==> src/rtl/enemy_pkg.sv <==
// Shared constants for the enemy sequencer: default geometry widths,
// FSM state encoding and single-bit ON/OFF levels.
package enemy_pkg;

  localparam int X_W      = 9;
  localparam int Y_W      = 8;
  localparam int COLOUR_W = 6;

  // FSM state encoding (3-bit, kept as plain constants for legacy tooling)
  localparam logic [2:0] S_IDLE      = 3'd0;
  localparam logic [2:0] S_GEN       = 3'd1;
  localparam logic [2:0] S_GEN_DONE  = 3'd2;
  localparam logic [2:0] S_DRAW_ARM  = 3'd3;
  localparam logic [2:0] S_DRAW_WAIT = 3'd4;
  localparam logic [2:0] S_DRAW_GAP  = 3'd5;
  localparam logic [2:0] S_DRAW_FIN  = 3'd6;

  localparam logic ON  = 1'b1;
  localparam logic OFF = 1'b0;

  // Index width for n enemies; a single enemy still gets a 1-bit index.
  function automatic int idx_width(input int n);
    return (n > 1) ? $clog2(n) : 1;
  endfunction

endpackage

==> src/rtl/enemy_next_alive.sv <==
// Combinational priority search: lowest set bit of mask at or above start.
// start is one bit wider than an index so "one past the last enemy" is
// representable and simply yields valid = 0.
module enemy_next_alive
  import enemy_pkg::*;
#(
  parameter int N     = 4,
  parameter int IDX_W = 2
) (
  input  logic [N-1:0]   mask,
  input  logic [IDX_W:0] start,
  output logic [IDX_W-1:0] idx,
  output logic           valid
);

  logic [N-1:0] cand;

  genvar gi;
  generate
    for (gi = 0; gi < N; gi++) begin : g_cand
      assign cand[gi] = mask[gi] && ((IDX_W+1)'(gi) >= start);
    end
  endgenerate

  // Scan downwards so the lowest candidate is the one that sticks.
  always_comb begin
    idx   = '0;
    valid = OFF;
    for (int i = N - 1; i >= 0; i--) begin
      if (cand[i]) begin
        idx   = IDX_W'(i);
        valid = ON;
      end
    end
  end

endmodule

==> src/rtl/enemy_sequencer.sv <==
// Sequences move generation and drawing across NUM_ENEMIES enemies, one at a
// time, skipping dead ones, and muxes the active enemy's pixel stream onto a
// single VGA write port.
module enemy_sequencer #(
  parameter int NUM_ENEMIES = 4,
  parameter int X_W         = enemy_pkg::X_W,
  parameter int Y_W         = enemy_pkg::Y_W,
  parameter int COLOUR_W    = enemy_pkg::COLOUR_W,
  parameter int IDX_W       = enemy_pkg::idx_width(NUM_ENEMIES)
) (
  input  logic                            clock,
  input  logic                            reset,
  input  logic                            init,
  input  logic                            gen_move,
  input  logic                            draw,
  input  logic [NUM_ENEMIES-1:0]          hit,
  input  logic [NUM_ENEMIES*X_W-1:0]      x_draw_in,
  input  logic [NUM_ENEMIES*Y_W-1:0]      y_draw_in,
  input  logic [NUM_ENEMIES*COLOUR_W-1:0] colour_in,
  input  logic [NUM_ENEMIES-1:0]          vga_write_in,
  input  logic [NUM_ENEMIES-1:0]          draw_done_in,
  output logic [NUM_ENEMIES-1:0]          gen_move_en,
  output logic [NUM_ENEMIES-1:0]          draw_en,
  output logic [X_W-1:0]                  x_draw,
  output logic [Y_W-1:0]                  y_draw,
  output logic [COLOUR_W-1:0]             colour,
  output logic                            VGA_write,
  output logic                            gen_move_done,
  output logic                            draw_done,
  output logic [NUM_ENEMIES-1:0]          alive,
  output logic [IDX_W:0]                  alive_count,
  output logic                            all_dead
);

  import enemy_pkg::*;

  logic [2:0]             state_reg;
  logic [IDX_W-1:0]       cur_reg;
  logic                   cur_valid_reg;
  logic [NUM_ENEMIES-1:0] draw_en_reg;
  logic [NUM_ENEMIES-1:0] alive_reg;

  // Kills landing this cycle are already excluded when picking the next
  // enemy, so an enemy hit just ahead of the cursor is never selected.
  logic [NUM_ENEMIES-1:0] live_mask;
  logic [IDX_W:0]         next_start;
  logic [IDX_W-1:0]       first_idx;
  logic                   first_valid;
  logic [IDX_W-1:0]       next_idx;
  logic                   next_valid;
  logic [NUM_ENEMIES-1:0] onehot_cur;

  assign live_mask  = alive_reg & ~hit;
  assign next_start = {1'b0, cur_reg} + {{IDX_W{1'b0}}, 1'b1};

  enemy_next_alive #(.N(NUM_ENEMIES), .IDX_W(IDX_W)) u_first_alive (
    .mask  (live_mask),
    .start ('0),
    .idx   (first_idx),
    .valid (first_valid)
  );

  enemy_next_alive #(.N(NUM_ENEMIES), .IDX_W(IDX_W)) u_next_alive (
    .mask  (live_mask),
    .start (next_start),
    .idx   (next_idx),
    .valid (next_valid)
  );

  // Per-enemy slices of the packed pixel buses, plus the cursor as one-hot
  logic [X_W-1:0]      x_slice [NUM_ENEMIES];
  logic [Y_W-1:0]      y_slice [NUM_ENEMIES];
  logic [COLOUR_W-1:0] c_slice [NUM_ENEMIES];

  genvar gi;
  generate
    for (gi = 0; gi < NUM_ENEMIES; gi++) begin : g_slice
      assign x_slice[gi]    = x_draw_in[gi*X_W +: X_W];
      assign y_slice[gi]    = y_draw_in[gi*Y_W +: Y_W];
      assign c_slice[gi]    = colour_in[gi*COLOUR_W +: COLOUR_W];
      assign onehot_cur[gi] = (cur_reg == IDX_W'(gi));
    end
  endgenerate

  // Alive mask: sticky kills, revived only by init (same-cycle hits ignored)
  always_ff @(posedge clock or posedge reset) begin
    if (reset) begin
      alive_reg <= '1;
    end else if (init) begin
      alive_reg <= '1;
    end else begin
      alive_reg <= alive_reg & ~hit;
    end
  end

  // Phase FSM: walks the cursor over alive enemies for each phase
  always_ff @(posedge clock or posedge reset) begin
    if (reset) begin
      state_reg     <= S_IDLE;
      cur_reg       <= '0;
      cur_valid_reg <= OFF;
      draw_en_reg   <= '0;
    end else if (init) begin
      state_reg     <= S_IDLE;
      cur_reg       <= '0;
      cur_valid_reg <= OFF;
      draw_en_reg   <= '0;
    end else begin
      case (state_reg)
        S_IDLE: begin
          if (gen_move) begin
            cur_reg   <= first_idx;
            state_reg <= first_valid ? S_GEN : S_GEN_DONE;
          end else if (draw) begin
            cur_reg       <= first_idx;
            cur_valid_reg <= first_valid;
            state_reg     <= S_DRAW_ARM;
          end
        end
        S_GEN: begin
          if (!gen_move) begin
            state_reg <= S_IDLE;
          end else if (next_valid) begin
            cur_reg <= next_idx;
          end else begin
            state_reg <= S_GEN_DONE;
          end
        end
        S_GEN_DONE: begin
          if (!gen_move) state_reg <= S_IDLE;
        end
        S_DRAW_ARM: begin
          if (!draw) begin
            state_reg   <= S_IDLE;
            draw_en_reg <= '0;
          end else if (cur_valid_reg) begin
            draw_en_reg <= onehot_cur;
            state_reg   <= S_DRAW_WAIT;
          end else begin
            state_reg <= S_DRAW_FIN;
          end
        end
        S_DRAW_WAIT: begin
          // A kill on the current enemy does not interrupt its sprite.
          if (!draw) begin
            state_reg   <= S_IDLE;
            draw_en_reg <= '0;
          end else if (draw_done_in[cur_reg]) begin
            draw_en_reg <= '0;
            state_reg   <= S_DRAW_GAP;
          end
        end
        S_DRAW_GAP: begin
          if (!draw) begin
            state_reg <= S_IDLE;
          end else if (next_valid) begin
            cur_reg       <= next_idx;
            cur_valid_reg <= ON;
            state_reg     <= S_DRAW_ARM;
          end else begin
            state_reg <= S_DRAW_FIN;
          end
        end
        S_DRAW_FIN: begin
          if (!draw) state_reg <= S_IDLE;
        end
        default: begin
          state_reg   <= S_IDLE;
          draw_en_reg <= '0;
        end
      endcase
    end
  end

  // Popcount of the alive mask
  always_comb begin
    alive_count = '0;
    for (int i = 0; i < NUM_ENEMIES; i++) begin
      alive_count = alive_count + (IDX_W+1)'(alive_reg[i]);
    end
  end

  assign alive         = alive_reg;
  assign all_dead      = (alive_reg == '0);
  assign draw_en       = draw_en_reg;
  assign gen_move_en   = (state_reg == S_GEN && gen_move) ? onehot_cur : '0;
  assign gen_move_done = (state_reg == S_GEN_DONE) && gen_move;
  assign draw_done     = (state_reg == S_DRAW_FIN) && draw;

  // Pixel port follows the selected enemy only while its sprite is drawing
  assign x_draw    = (state_reg == S_DRAW_WAIT) ? x_slice[cur_reg] : '0;
  assign y_draw    = (state_reg == S_DRAW_WAIT) ? y_slice[cur_reg] : '0;
  assign colour    = (state_reg == S_DRAW_WAIT) ? c_slice[cur_reg] : '0;
  assign VGA_write = (state_reg == S_DRAW_WAIT) ? vga_write_in[cur_reg] : OFF;

endmodule

==> config.mk <==
export PLATFORM = ihp-sg13g2
export DESIGN_NAME = enemy_sequencer
export DESIGN_NICKNAME = d
export VERILOG_FILES = /design/src/rtl/enemy_pkg.sv /design/src/rtl/enemy_next_alive.sv /design/src/rtl/enemy_sequencer.sv
export SDC_FILE = /design/constraint.sdc
export NUM_CORES = 1
export LEC_CHECK = 0
export BUFFER_PORTS_ARGS = -buffer_cell sg13g2_buf_2
export CAP_MARGIN = 20
export CORE_MARGIN = 20
export CORE_UTILIZATION = 44
export CTS_BUF_LIST = sg13g2_buf_16
export CTS_CLUSTER_DIAMETER = 30
export DETAILED_ROUTE_END_ITERATION = 16
export GPL_TIMING_DRIVEN = 0
export PLACE_DENSITY = 0.8
export SLEW_MARGIN = 20
export SYNTH_ARGS = -nofsm -noshare
export SYNTH_HDL_FRONTEND = slang
export SYNTH_SLANG_ARGS = --single-unit
==> constraint.sdc <==
create_clock -name clock -period 1.5 [get_ports clock]
set_input_delay 0.225 -clock clock [delete_from_list [all_inputs] [get_ports clock]]
set_output_delay 0.225 -clock clock [all_outputs]
set_load 0.02 [all_outputs]
Word-level counts from Yosys, hierarchy flattened

Cells that the tools add are included.

Input bits: 109
Register bits after elaboration: 14
Output and inout port bits: 42
Logic and storage cells: 125

Equality and inequality tests: 21
$add $sub $neg: 4
Bitwise gates (word level): 3
Multiplexer cells: 69
$lt $le $gt $ge: 6
Reduce and logical (&&, ||, !) cells: 17

Operator list:

| operator                                                          | number |
|---|---|
| two-way mux 3 bit                                                 | 12 |
| two-way mux 2 bit                                                 | 16 |
| two-way mux 4 bit                                                 | 7 |
| two-way mux 9 bit                                                 | 3 |
| two-way mux 8 bit                                                 | 3 |
| inequality test 3 bit (second input constant)                     | 7 |
| one-hot mux 3 bit (7 select lines)                                | 1 |
| binary-select mux 9 bit (select 2 bit)                            | 1 |
| two-way mux 6 bit                                                 | 3 |
| binary-select mux 8 bit (select 2 bit)                            | 1 |
| two-way mux 1 bit                                                 | 16 |
| inequality test 4 bit (second input constant)                     | 4 |
| binary-select mux 6 bit (select 2 bit)                            | 1 |
| one-hot mux 4 bit (3 select lines)                                | 1 |
| AND reduction 5 bit                                               | 2 |
| == test 3 bit (second input constant)                             | 3 |
| logical AND 1 bit                                                 | 7 |
| == test 3 x 2 -> 1 bit (second input constant)                    | 2 |
| greater-or-equal comparator 1 x 3 -> 1 bit (first input constant) | 2 |
| greater-or-equal comparator 2 x 3 -> 1 bit (first input constant) | 2 |
| one-hot mux 2 bit (3 select lines)                                | 1 |
| OR reduction 5 bit                                                | 1 |
| bitwise AND 4 bit                                                 | 1 |
| binary-select mux 1 bit (select 2 bit)                            | 2 |
| 20 further kinds                                                  | 21 |

Logic depth before layout (Yosys ltp)

Gate-level depths: netlist of the first run.

Word-level depth: 11
Mapped depth: 7
Mapped depth without buffers: 5

Modules after synthesis

A second synthesis of the first run with hierarchy kept.

Cell total of the unflattened synthesis: 223
Area, all modules: 3320.2 µm²

Modules (own cells, without submodules):

| module           | area each (µm²) | sequential area each (µm²) | cells an instance | times used |
|---|---|---|---|---|
| enemy_sequencer  | 3066.3          | 685.8                      | 195               | 1 |
| enemy_next_alive | 127.0           | 0.0                        | 14                | 2 |

Least setup slack after synthesis of the first run

No wires, ideal clock.

Kind: register -> output
Start: register cur_reg[0]
End: output port VGA_write
Cell stages (with the launch flop): 5
Data required time: 1275 ps
Arrival: 852 ps
Path slack: 423 ps
Path buffers: 2
Path through: dfrbpq_1 > buf_8 > buf_2 > mux4_1 > nor2b_1

Longest elaborated chain between the ends: 3

RTL lines:

| item                                    | RTL line               | source |
|---|---|---|
| start: declaration                      | enemy_sequencer.sv:38  | `logic [IDX_W-1:0] cur_reg;` |
| start signal: assignment                | enemy_sequencer.sv:112 | `cur_reg <= first_idx;` |
| start signal: assignment                | enemy_sequencer.sv:115 | `cur_reg <= first_idx;` |
| start signal: assignment                | enemy_sequencer.sv:124 | `cur_reg <= next_idx;` |
| binary-select mux 1 bit (select 2 bit)  | enemy_sequencer.sv:194 | `assign VGA_write = (state_reg == S_DRAW_WAIT) ? vga_write_in[cur_reg] : OFF;` |
| two-way mux 1 bit (not written as such) | enemy_sequencer.sv:194 |  |
| two-way mux 1 bit                       | enemy_sequencer.sv:194 |  |
| end: declaration                        | enemy_sequencer.sv:27  | `output logic VGA_write,` |

Every way passes these cells. The select of a mux whose other input is x is not followed.

Worst setup path after layout of the first run

Start: register cur_reg[0]
End: output port x_draw[0]

Longest elaborated chain between the ends: 5

RTL lines:

| item                                                 | RTL line               | source |
|---|---|---|
| inverter 2 -> 3 bit (not written as such)            | enemy_sequencer.sv:191 | `assign x_draw = (state_reg == S_DRAW_WAIT) ? x_slice[cur_reg] : '0;` |
| binary-select mux 9 bit (select 2 bit)               | enemy_sequencer.sv:191 |  |
| two-way mux 9 bit (not written as such) (2 in a row) | enemy_sequencer.sv:191 |  |
| two-way mux 9 bit                                    | enemy_sequencer.sv:191 |  |
| end: declaration                                     | enemy_sequencer.sv:24  | `output logic [X_W-1:0] x_draw,` |

Every way passes these cells. The select of a mux whose other input is x is not followed.

==> results.py, run 1 <==
metrics = {
    "setup_path": {
        "cp-startpoint": "cur_reg[0]$_DFFE_PP0P_",
        "timing.rr.end": "cur_valid_reg$_DFFE_PP0P_",
        "worstSetupEndpointType": "primary output",
        "startpoint_type": "flip-flop",
        "worstPathArrival_ns": 1.19,
        "reg2reg_from": "state_reg[0]$_DFFE_PP0P_",
        "r2r_slack_ns": 0.12,
        "rr_worst_depth": 7,
        "critPathMaxFanout": 8,
        "crit_required_ns": 1.27,
        "critical_path_class": "reg -> out",
    },
    "layout": {
        "drive_gt1_share_pct": 47.4,
        "postLayoutCellArea_um2": 4940,
        "num-fill-cells": 388,
        "ff_latch_area_um2": 686,
        "nets": 493,
        "multiInputGateArea_um2": 2360,
        "area_growth_pct": 49.2,
        "antenna_cells": 0,
    },
    "sta": {
        "rsz0062_at_grt": "no",
        "setup_viol": 0,
        "finalMaxSlewViolations": 0,
        "slew_headroom_pct": 87.0,
        "skew_ns": 0.000441,
        "fin_crit_ns": 1.41,
        "hold_viol_final": 0,
        "fanout_violations": 0,
        "fmax_mhz": 707,
        "period_share_pct": 94.3,
        "max_slew.worst_pin.slew_ns": 0.326,
    },
    "hold_path": {
        "min_to": "draw_en[0]$_DFFE_PP0P_",
        "min_path_type": "reg -> reg",
        "hp-start": "draw_en[0]$_DFFE_PP0P_",
        "hold-path-cell-count": 2,
    },
    "floorplan": {
        "core-area_um2": 7190,
        "rows": 22,
        "fp.dieW_um": 127,
        "initial_core_util_pct": 46.0,
        "die-area_um2": 16100,
        "die_y_um": 127,
        "ioPinCount": 151,
        "taps": 0,
    },
    "drt": {
        "dr.pass1.iters": 4,
        "routedWlPerCell_um": 29.2,
        "drt-total-wl_um": 11100,
        "drt_iter0_markers": 84,
        "vias_per_cell": 5.55,
        "drc": 0,
        "ant_nets": 0,
        "vias": 2122,
    },
    "global_routing": {
        "grt_max_degree": 9,
        "grt.total_usage_pct": 9.47,
        "grt_pass1_vias": 2239,
        "antenna_found_initial": 0,
        "grt_pass1_wl_um": 16400,
        "overflow": 0,
    },
    "placement": {
        "place_area_um2": 4770,
        "numPortBuffers": 148,
        "hpwl_um": 9890,
        "gp_congestion": 0.665,
    },
    "clocking": {
        "clock_latency_ns": 0.12,
        "cts_buffers": 3,
        "root_buffer": "buf_16",
        "clk_path_buf_depth": 2,
        "postCtsSetupBuffers": 0,
        "h-tree-depth": 1,
        "cts_sinks": 14,
        "cts_tree": "done",
        "clkTransAtPathRegs_ns": 0.02,
    },
    "synth": {
        "syn_nets": 324,
        "synth-seq-cells": 14,
        "avgSynthCellArea_um2": 15.4,
        "synth-seq-area-share_pct": 20.7,
        "synth_common_cells": "nor2b_1, mux4_1, nor2_1",
        "synth.largest_area_cell": "mux4_1",
        "netlist-cell-type-count": 31,
        "ys_warn_count": 1,
        "synthTopCellsByArea": "mux4_1, dfrbpq_1, nor2b_1",
        "synth_cells": 215,
        "synth_ff_type": "dfrbpq_1",
        "synth_most_common_cell": "nor2b_1",
        "netlist_area_um2": 3310,
        "synth.top_cell.area_share_pct": 28.8,
    },
    "power_and_ir_drop": {
        "p_per_area_nw_per_um2": 531,
        "max-vdd-ir-drop_mv": 4.61,
        "p_total_mw": 2.62,
        "cellLeakagePower_nw": 174,
    },
    "run_status": {
        "status": "finished, final reports clean",
    },
    "run": {
        "cap_violations": 0,
    },
}
-- area by class of cell --
| type | count | share of cell area, % |
|---|---|---|
| repair buffers | 164 | 30.0 |
| flip-flops and latches | 14 | 13.9 |
| multi-input cells | 171 | 47.7 |
| clock buffers | 3 | 2.76 |
| inverters | 12 | 1.32 |
| plain buffers | 18 | 4.26 |
-- per-layer routing --
layer   vias to the layer above  routed length [um]  GRT usage, %
Metal5                        -                   4             0
Metal4                        2                 123             0
Metal3                       43                5110          15.2
Metal2                      936                5900          23.8
Metal1                     1141                   -             -
-- what timing repair did --
| action | in CTS | in global routing |
|---|---|---|
| endpoints found under the hold margin | 0 | 0 |
| hold buffers | 0 | 0 |
| resized for setup | 4 | 8 |
| setup endpoints to repair | 21 | 20 |
-- logic make-up (layout without fill, tap and decap cells) --
group / after synthesis / count (layout) / share of synthesized area, %
mux: 28 / 28 / 30.4
simple gates: 105 / 105 / 28.5
compound gates: 35 / 35 / 10.7
flops: 14 / 14 / 20.7
xor+xnor: 3 / 3 / 1.32
buf+inv: 30 / 197 / 8.28
-- worst max-delay path, stage by stage (launching register included) --
cell      delay (ns)
dfrbpq_1        0.18
buf_8           0.09
buf_2           0.11
buf_2           0.22
mux4_1          0.28
nor2b_1         0.08
buf_2           0.10
-- metrics by stage --
| step | setup TNS (ns) | setup WS, ns | cells | util, % | hold WS [ns] |
|---|---|---|---|---|---|
| after detailed placement | -0.215 | -0.0406 | 379 | 66.3 | 0.292 |
| after global routing | 0 | 0.00132 | 382 | 68.7 | 0.312 |
| after global placement | 0 | 0.294 | 363 | 64.7 | 0.286 |
| final | 0 | 0.0858 | 382 | 68.7 | 0.299 |
| after CTS | 0 | 0.00164 | 382 | 68.3 | 0.301 |
| after floorplan | 0 | 0.423 | 215 | - | 0.268 |
-- report_power, final --
group	switching, mW	internal [mW]	total (mW)
combinational	0.592	1.01	1.61
sequential	0.0372	0.585	0.622
clock	0.101	0.291	0.392
-- how the worst max path moves through the flow --
stage | end | slack, ns
2_1_floorplan | VGA_write | 0.42
3_3_place_gp | colour[4] | 0.29
3_5_place_dp | x_draw[7] | -0.04
4_1_cts | x_draw[7] | 0.002
5_1_grt | y_draw[5] | 0.001
6_report | x_draw[0] | 0.09
-- placed cells by master (no fill, tap or decap), types with 6 or more instances in the layout --
master / count
inv_1: 12
buf_2: 161
nor3_1: 11
nand2b_1: 12
o21ai_1: 15
nor2_1: 20
a21oi_1: 12
nand2_1: 9
dfrbpq_1: 14
mux4_1: 25
or2_1: 6
nor2b_1: 27
buf_1: 15
No activity file was read; power rests on OpenSTA's default activity.
==> run 2: changes to the inputs <==
Settings changed: CELL_PAD_IN_SITES_DETAIL_PLACEMENT set to 1, CELL_PAD_IN_SITES_GLOBAL_PLACEMENT set to 1, CORE_UTILIZATION 44 to 32, PLACE_DENSITY 0.8 to 0.81.
==> results.py, run 2 (same netlist as run 1, synthesis figures left out) <==
metrics = {
    "floorplan": {
        "die-area_um2": 20100,
        "core-area_um2": 9950,
        "fp.dieW_um": 142,
        "die_y_um": 142,
        "initial_core_util_pct": 33.2,
        "taps": 0,
        "rows": 26,
        "ioPinCount": 151,
    },
    "global_routing": {
        "grt_pass1_vias": 2338,
        "overflow": 0,
        "antenna_found_initial": 0,
        "grt_max_degree": 9,
        "grt.total_usage_pct": 8.61,
        "grt_pass1_wl_um": 18300,
    },
    "drt": {
        "drt-total-wl_um": 12900,
        "drc": 0,
        "dr.pass1.iters": 4,
        "vias": 2186,
        "vias_per_cell": 5.74,
        "routedWlPerCell_um": 33.8,
        "ant_nets": 0,
        "drt_iter0_markers": 108,
    },
    "sta": {
        "hold_ws_ns": 0.300,
        "hold_viol_final": 0,
        "fanout_violations": 0,
        "fin_ws_ns": 0.0711,
        "period_share_pct": 95.3,
        "fin_crit_ns": 1.43,
        "max_slew.worst_pin.slew_ns": 0.344,
        "slew_headroom_pct": 86.3,
        "finalMaxSlewViolations": 0,
        "fmax_mhz": 700,
        "skew_ns": 0.00250,
        "setup_viol": 0,
    },
    "run_status": {
        "status": "finished, final reports clean",
    },
    "clocking": {
        "cts_hold_buf": 0,
        "clk_path_buf_depth": 2,
        "root_buffer": "buf_16",
        "h-tree-depth": 1,
        "clock_latency_ns": 0.12,
        "cts_buffers": 3,
        "cts_sinks": 14,
        "cts_tree": "done",
        "clkTransAtPathRegs_ns": 0.02,
    },
    "layout": {
        "antenna_cells": 0,
        "area_growth_pct": 49.5,
        "finalCoreUtilization_pct": 49.7,
        "final_cell_mix": "buf_2, nor2b_1, mux4_1, nor2_1, buf_1",
        "final_cell_count_no_fill": 381,
        "num-fill-cells": 739,
        "final_common_cell": "buf_2",
        "nets": 492,
        "drive_gt1_share_pct": 47.2,
    },
    "setup_path": {
        "critPathMaxFanout": 8,
        "worstPathArrival_ns": 1.20,
        "crit_required_ns": 1.27,
        "cp-startpoint": "cur_reg[1]$_DFFE_PP0P_",
        "critical_path_class": "reg -> out",
        "reg2reg_from": "state_reg[0]$_DFFE_PP0P_",
        "worst_path_max_delay_cell": "dfrbpq_1",
        "startpoint_type": "flip-flop",
        "slowest_delay_ns": 0.17,
        "worstSetupEndpointType": "primary output",
        "critical_path.most_common_cell": "buf_2",
        "crit_chain": "buf_2 > buf_2 > buf_8 > buf_2 > buf_4 > mux4_1 > nor2b_1 > buf_2",
    },
    "hold_path": {
        "min_path_type": "reg -> reg",
        "hp-start": "draw_en[0]$_DFFE_PP0P_",
    },
    "power_and_ir_drop": {
        "cellLeakagePower_nw": 307,
        "p_total_mw": 2.66,
        "p_per_area_nw_per_um2": 537,
        "max-vdd-ir-drop_mv": 4.79,
    },
    "run": {
        "cap_violations": 0,
    },
    "placement": {
        "numPortBuffers": 148,
        "hpwl_um": 11400,
        "gp_congestion": 0.642,
        "post-place-ws_ns": -0.0982,
        "placed_cells": 379,
    },
}
-- run 2: cell count changes in the layout (fill, tap and decap cells not counted) --
cell / previous run / this run
buf_2: 161 / 159
nor4_2: 1 / 2
buf_1: 15 / 16
nor4_1: 3 / 2
buf_4: 2 / 1
buf_8: 4 / 5
-- run 2: where the power goes --
group          switching, mW  internal [mW]  total [mW]
combinational          0.616           1.02        1.63
clock                  0.108          0.291       0.400
sequential            0.0391          0.585       0.624
-- run 2: worst paths after layout --
kind,depth (start not counted),end,slack [ns]
max in group asynchronous,3,alive[2]$_DFF_PP1_,0.88
min in group asynchronous,3,state_reg[2]$_DFFE_PP0P_,0.51
max,8,y_draw[1],0.07
max reg2reg,7,cur_valid_reg$_DFFE_PP0P_,0.20
min,2,draw_en[0]$_DFFE_PP0P_,0.30
min reg2reg,2,draw_en[0]$_DFFE_PP0P_,0.30
-- run 2: area by class of cell --
type	instances	area, um2	share of cell area, %
buffer	17	201	4.07
clock buffer	3	136	2.75
inverter	12	65.3	1.32
multi-input combinational	171	2370	47.9
sequential	14	686	13.9
timing repair buffer	164	1490	30.1
-- run 2: worst max-delay path: cells and delay by family, from the launching register on --
kind                   cells  cell delay [ns]
buffers and inverters      6             0.68
DFF                        1             0.17
muxes                      1             0.12
and+or+nand+nor            1             0.11
-- run 2: routing by layer --
layer / vias to the layer above / wire [um] / GRT usage, %
Metal5: - / 0 / 0
Metal2: 1018 / 7110 / 23.1
Metal4: 0 / 355 / 0.118
Metal1: 1137 / - / -
Metal3: 31 / 5400 / 12.6
-- run 2: timing repair --
| item | 4_1_cts | 5_1_grt |
|---|---|---|
| cloned | 0 | 0 |
| setup endpoints to repair | 19 | 24 |
| setup buffers | 0 | 0 |
| gates resized for setup | 6 | 6 |
-- run 2: stage by stage --
step,instance area (um2),setup TNS (ns)
final,4940,0
after global routing,4940,-0.00363
after CTS,4920,0
after detailed placement,4770,-0.694
after global placement,4650,0
after floorplan,3310,0
==> run 3: changes to the inputs <==
Settings changed: MAX_ROUTING_LAYER set to Metal4.
==> results.py, run 3 (same netlist as run 1, synthesis figures left out) <==
metrics = {
    "drt": {
        "wl_metal3_um": 5420,
        "drt-total-wl_um": 12900,
        "routed-wl-metal4_um": 212,
        "drc": 0,
        "vias": 2198,
        "routedWlPerCell_um": 33.8,
        "drt_iter0_markers": 108,
        "wl_metal2_um": 7260,
        "ant_nets": 0,
        "dr.pass1.iters": 4,
        "vias_per_cell": 5.77,
    },
    "setup_path": {
        "critical_path.most_common_cell": "buf_2",
        "slowest_delay_ns": 0.28,
        "cp_num_buf_inv": 4,
        "worstPathArrival_ns": 1.20,
        "critical_path_class": "reg -> out",
        "timing.rr.end": "draw_en[0]$_DFFE_PP0P_",
        "critPathMaxFanout": 8,
        "reg2reg_from": "state_reg[1]$_DFFE_PP0P_",
        "cp-endpoint": "colour[4]",
        "cp-startpoint": "cur_reg[0]$_DFFE_PP0P_",
        "worst_path_max_delay_cell": "mux4_1",
        "rr_worst_depth": 7,
        "crit_family": "buffers and inverters",
        "crit_required_ns": 1.27,
        "worstSetupEndpointType": "primary output",
        "path_depth": 6,
        "crit_chain": "buf_8 > buf_2 > buf_2 > mux4_1 > nor2b_1 > buf_2",
        "startpoint_type": "flip-flop",
        "r2r_slack_ns": 0.20,
    },
    "global_routing": {
        "grt_pass1_wl_um": 18300,
        "grt_max_degree": 9,
        "grt_pass1_vias": 2352,
        "antenna_found_initial": 0,
        "grt.total_usage_pct": 12.0,
        "overflow": 0,
    },
    "sta": {
        "finalMaxSlewViolations": 0,
        "period_share_pct": 94.9,
        "setup_viol": 0,
        "hold_viol_final": 0,
        "slew_headroom_pct": 86.0,
        "fin_crit_ns": 1.42,
        "max_slew.worst_pin.slew_ns": 0.352,
        "fin_ws_ns": 0.0772,
        "fanout_violations": 0,
        "hold_ws_ns": 0.302,
        "fmax_mhz": 703,
        "skew_ns": 0.00243,
    },
    "floorplan": {
        "taps": 0,
        "die_y_um": 142,
        "die-area_um2": 20100,
        "ioPinCount": 151,
        "core-area_um2": 9950,
        "fp.dieW_um": 142,
        "initial_core_util_pct": 33.2,
        "rows": 26,
    },
    "layout": {
        "nets": 492,
        "drive_gt1_share_pct": 47.2,
        "final_cell_mix": "buf_2, nor2b_1, mux4_1, nor2_1, buf_1",
        "area_growth_pct": 49.5,
        "final_cell_count_no_fill": 381,
        "num-fill-cells": 739,
        "final_common_cell": "buf_2",
        "antenna_cells": 0,
    },
    "power_and_ir_drop": {
        "p_per_area_nw_per_um2": 537,
        "cellLeakagePower_nw": 307,
        "max-vdd-ir-drop_mv": 4.81,
    },
    "clocking": {
        "cts_hold_buf": 0,
        "cts_buffers": 3,
        "clock_latency_ns": 0.12,
        "cts_sinks": 14,
        "clk_path_buf_depth": 2,
        "h-tree-depth": 1,
        "post_cts_resized": 6,
        "clkTransAtPathRegs_ns": 0.02,
        "postCtsSetupBuffers": 0,
        "root_buffer": "buf_16",
        "cts_tree": "done",
    },
    "run_status": {
        "status": "finished, final reports clean",
    },
    "run": {
        "cap_violations": 0,
    },
    "placement": {
        "placed_cells": 379,
        "post-place-ws_ns": -0.0982,
        "gp_congestion": 0.811,
        "numPortBuffers": 148,
        "hpwl_um": 11400,
    },
    "hold_path": {
        "min_path_type": "reg -> reg",
    },
}
run 3: cell counts in the layout (fill, tap and decap cells not counted):
No cell type changed its count.
run 3: tightest hold or removal path, stage by stage, from the launching register on:
cell and delay, ns:
dfrbpq_1 0.17, nand2b_1 0.05, a21oi_2 0.04
run 3: worst min path at each step:
stage	startpoint	end	slack, ns	cells past startpoint
after floorplan	cur_valid_reg$_DFFE_PP0P_	cur_valid_reg$_DFFE_PP0P_	0.27	2
after global placement	cur_valid_reg$_DFFE_PP0P_	cur_valid_reg$_DFFE_PP0P_	0.29	2
after detailed placement	draw_en[3]$_DFFE_PP0P_	draw_en[3]$_DFFE_PP0P_	0.30	2
after CTS	draw_en[3]$_DFFE_PP0P_	draw_en[3]$_DFFE_PP0P_	0.31	2
after global routing	draw_en[1]$_DFFE_PP0P_	draw_en[1]$_DFFE_PP0P_	0.31	2
final	draw_en[0]$_DFFE_PP0P_	draw_en[0]$_DFFE_PP0P_	0.30	2
run 3: metrics by stage:
step                      area, um2  util, %  TNS (ns)  total power, mW
after global placement         4650     46.7         0             2.16
after detailed placement       4770     47.9    -0.694             2.23
after floorplan                3310        -         0             1.88
after global routing           4940     49.7  -0.00364             2.77
final                          4940     49.7         0             2.66
after CTS                      4920     49.4         0             2.64
run 3: cell type report:
class,instances,area [um2],area share (%)
timing repair buffer,164,1490,30.1
sequential,14,686,13.9
multi-input combinational,171,2370,47.9
clock buffer,3,136,2.75
buffer,17,201,4.07
inverter,12,65.3,1.32
run 3: routing by layer:
layer	vias to the layer above	global-route usage (%)	share of wire (%)
Metal5	-	-	0
Metal2	1032	23.2	56
Metal4	0	0.118	1.6
Metal3	29	12.5	42
Metal1	1137	-	-
run 3: where the power goes:
part | internal (mW) | total [mW] | switching (mW)
combinational | 1.02 | 1.63 | 0.615
clock | 0.291 | 0.399 | 0.108
sequential | 0.585 | 0.625 | 0.0397
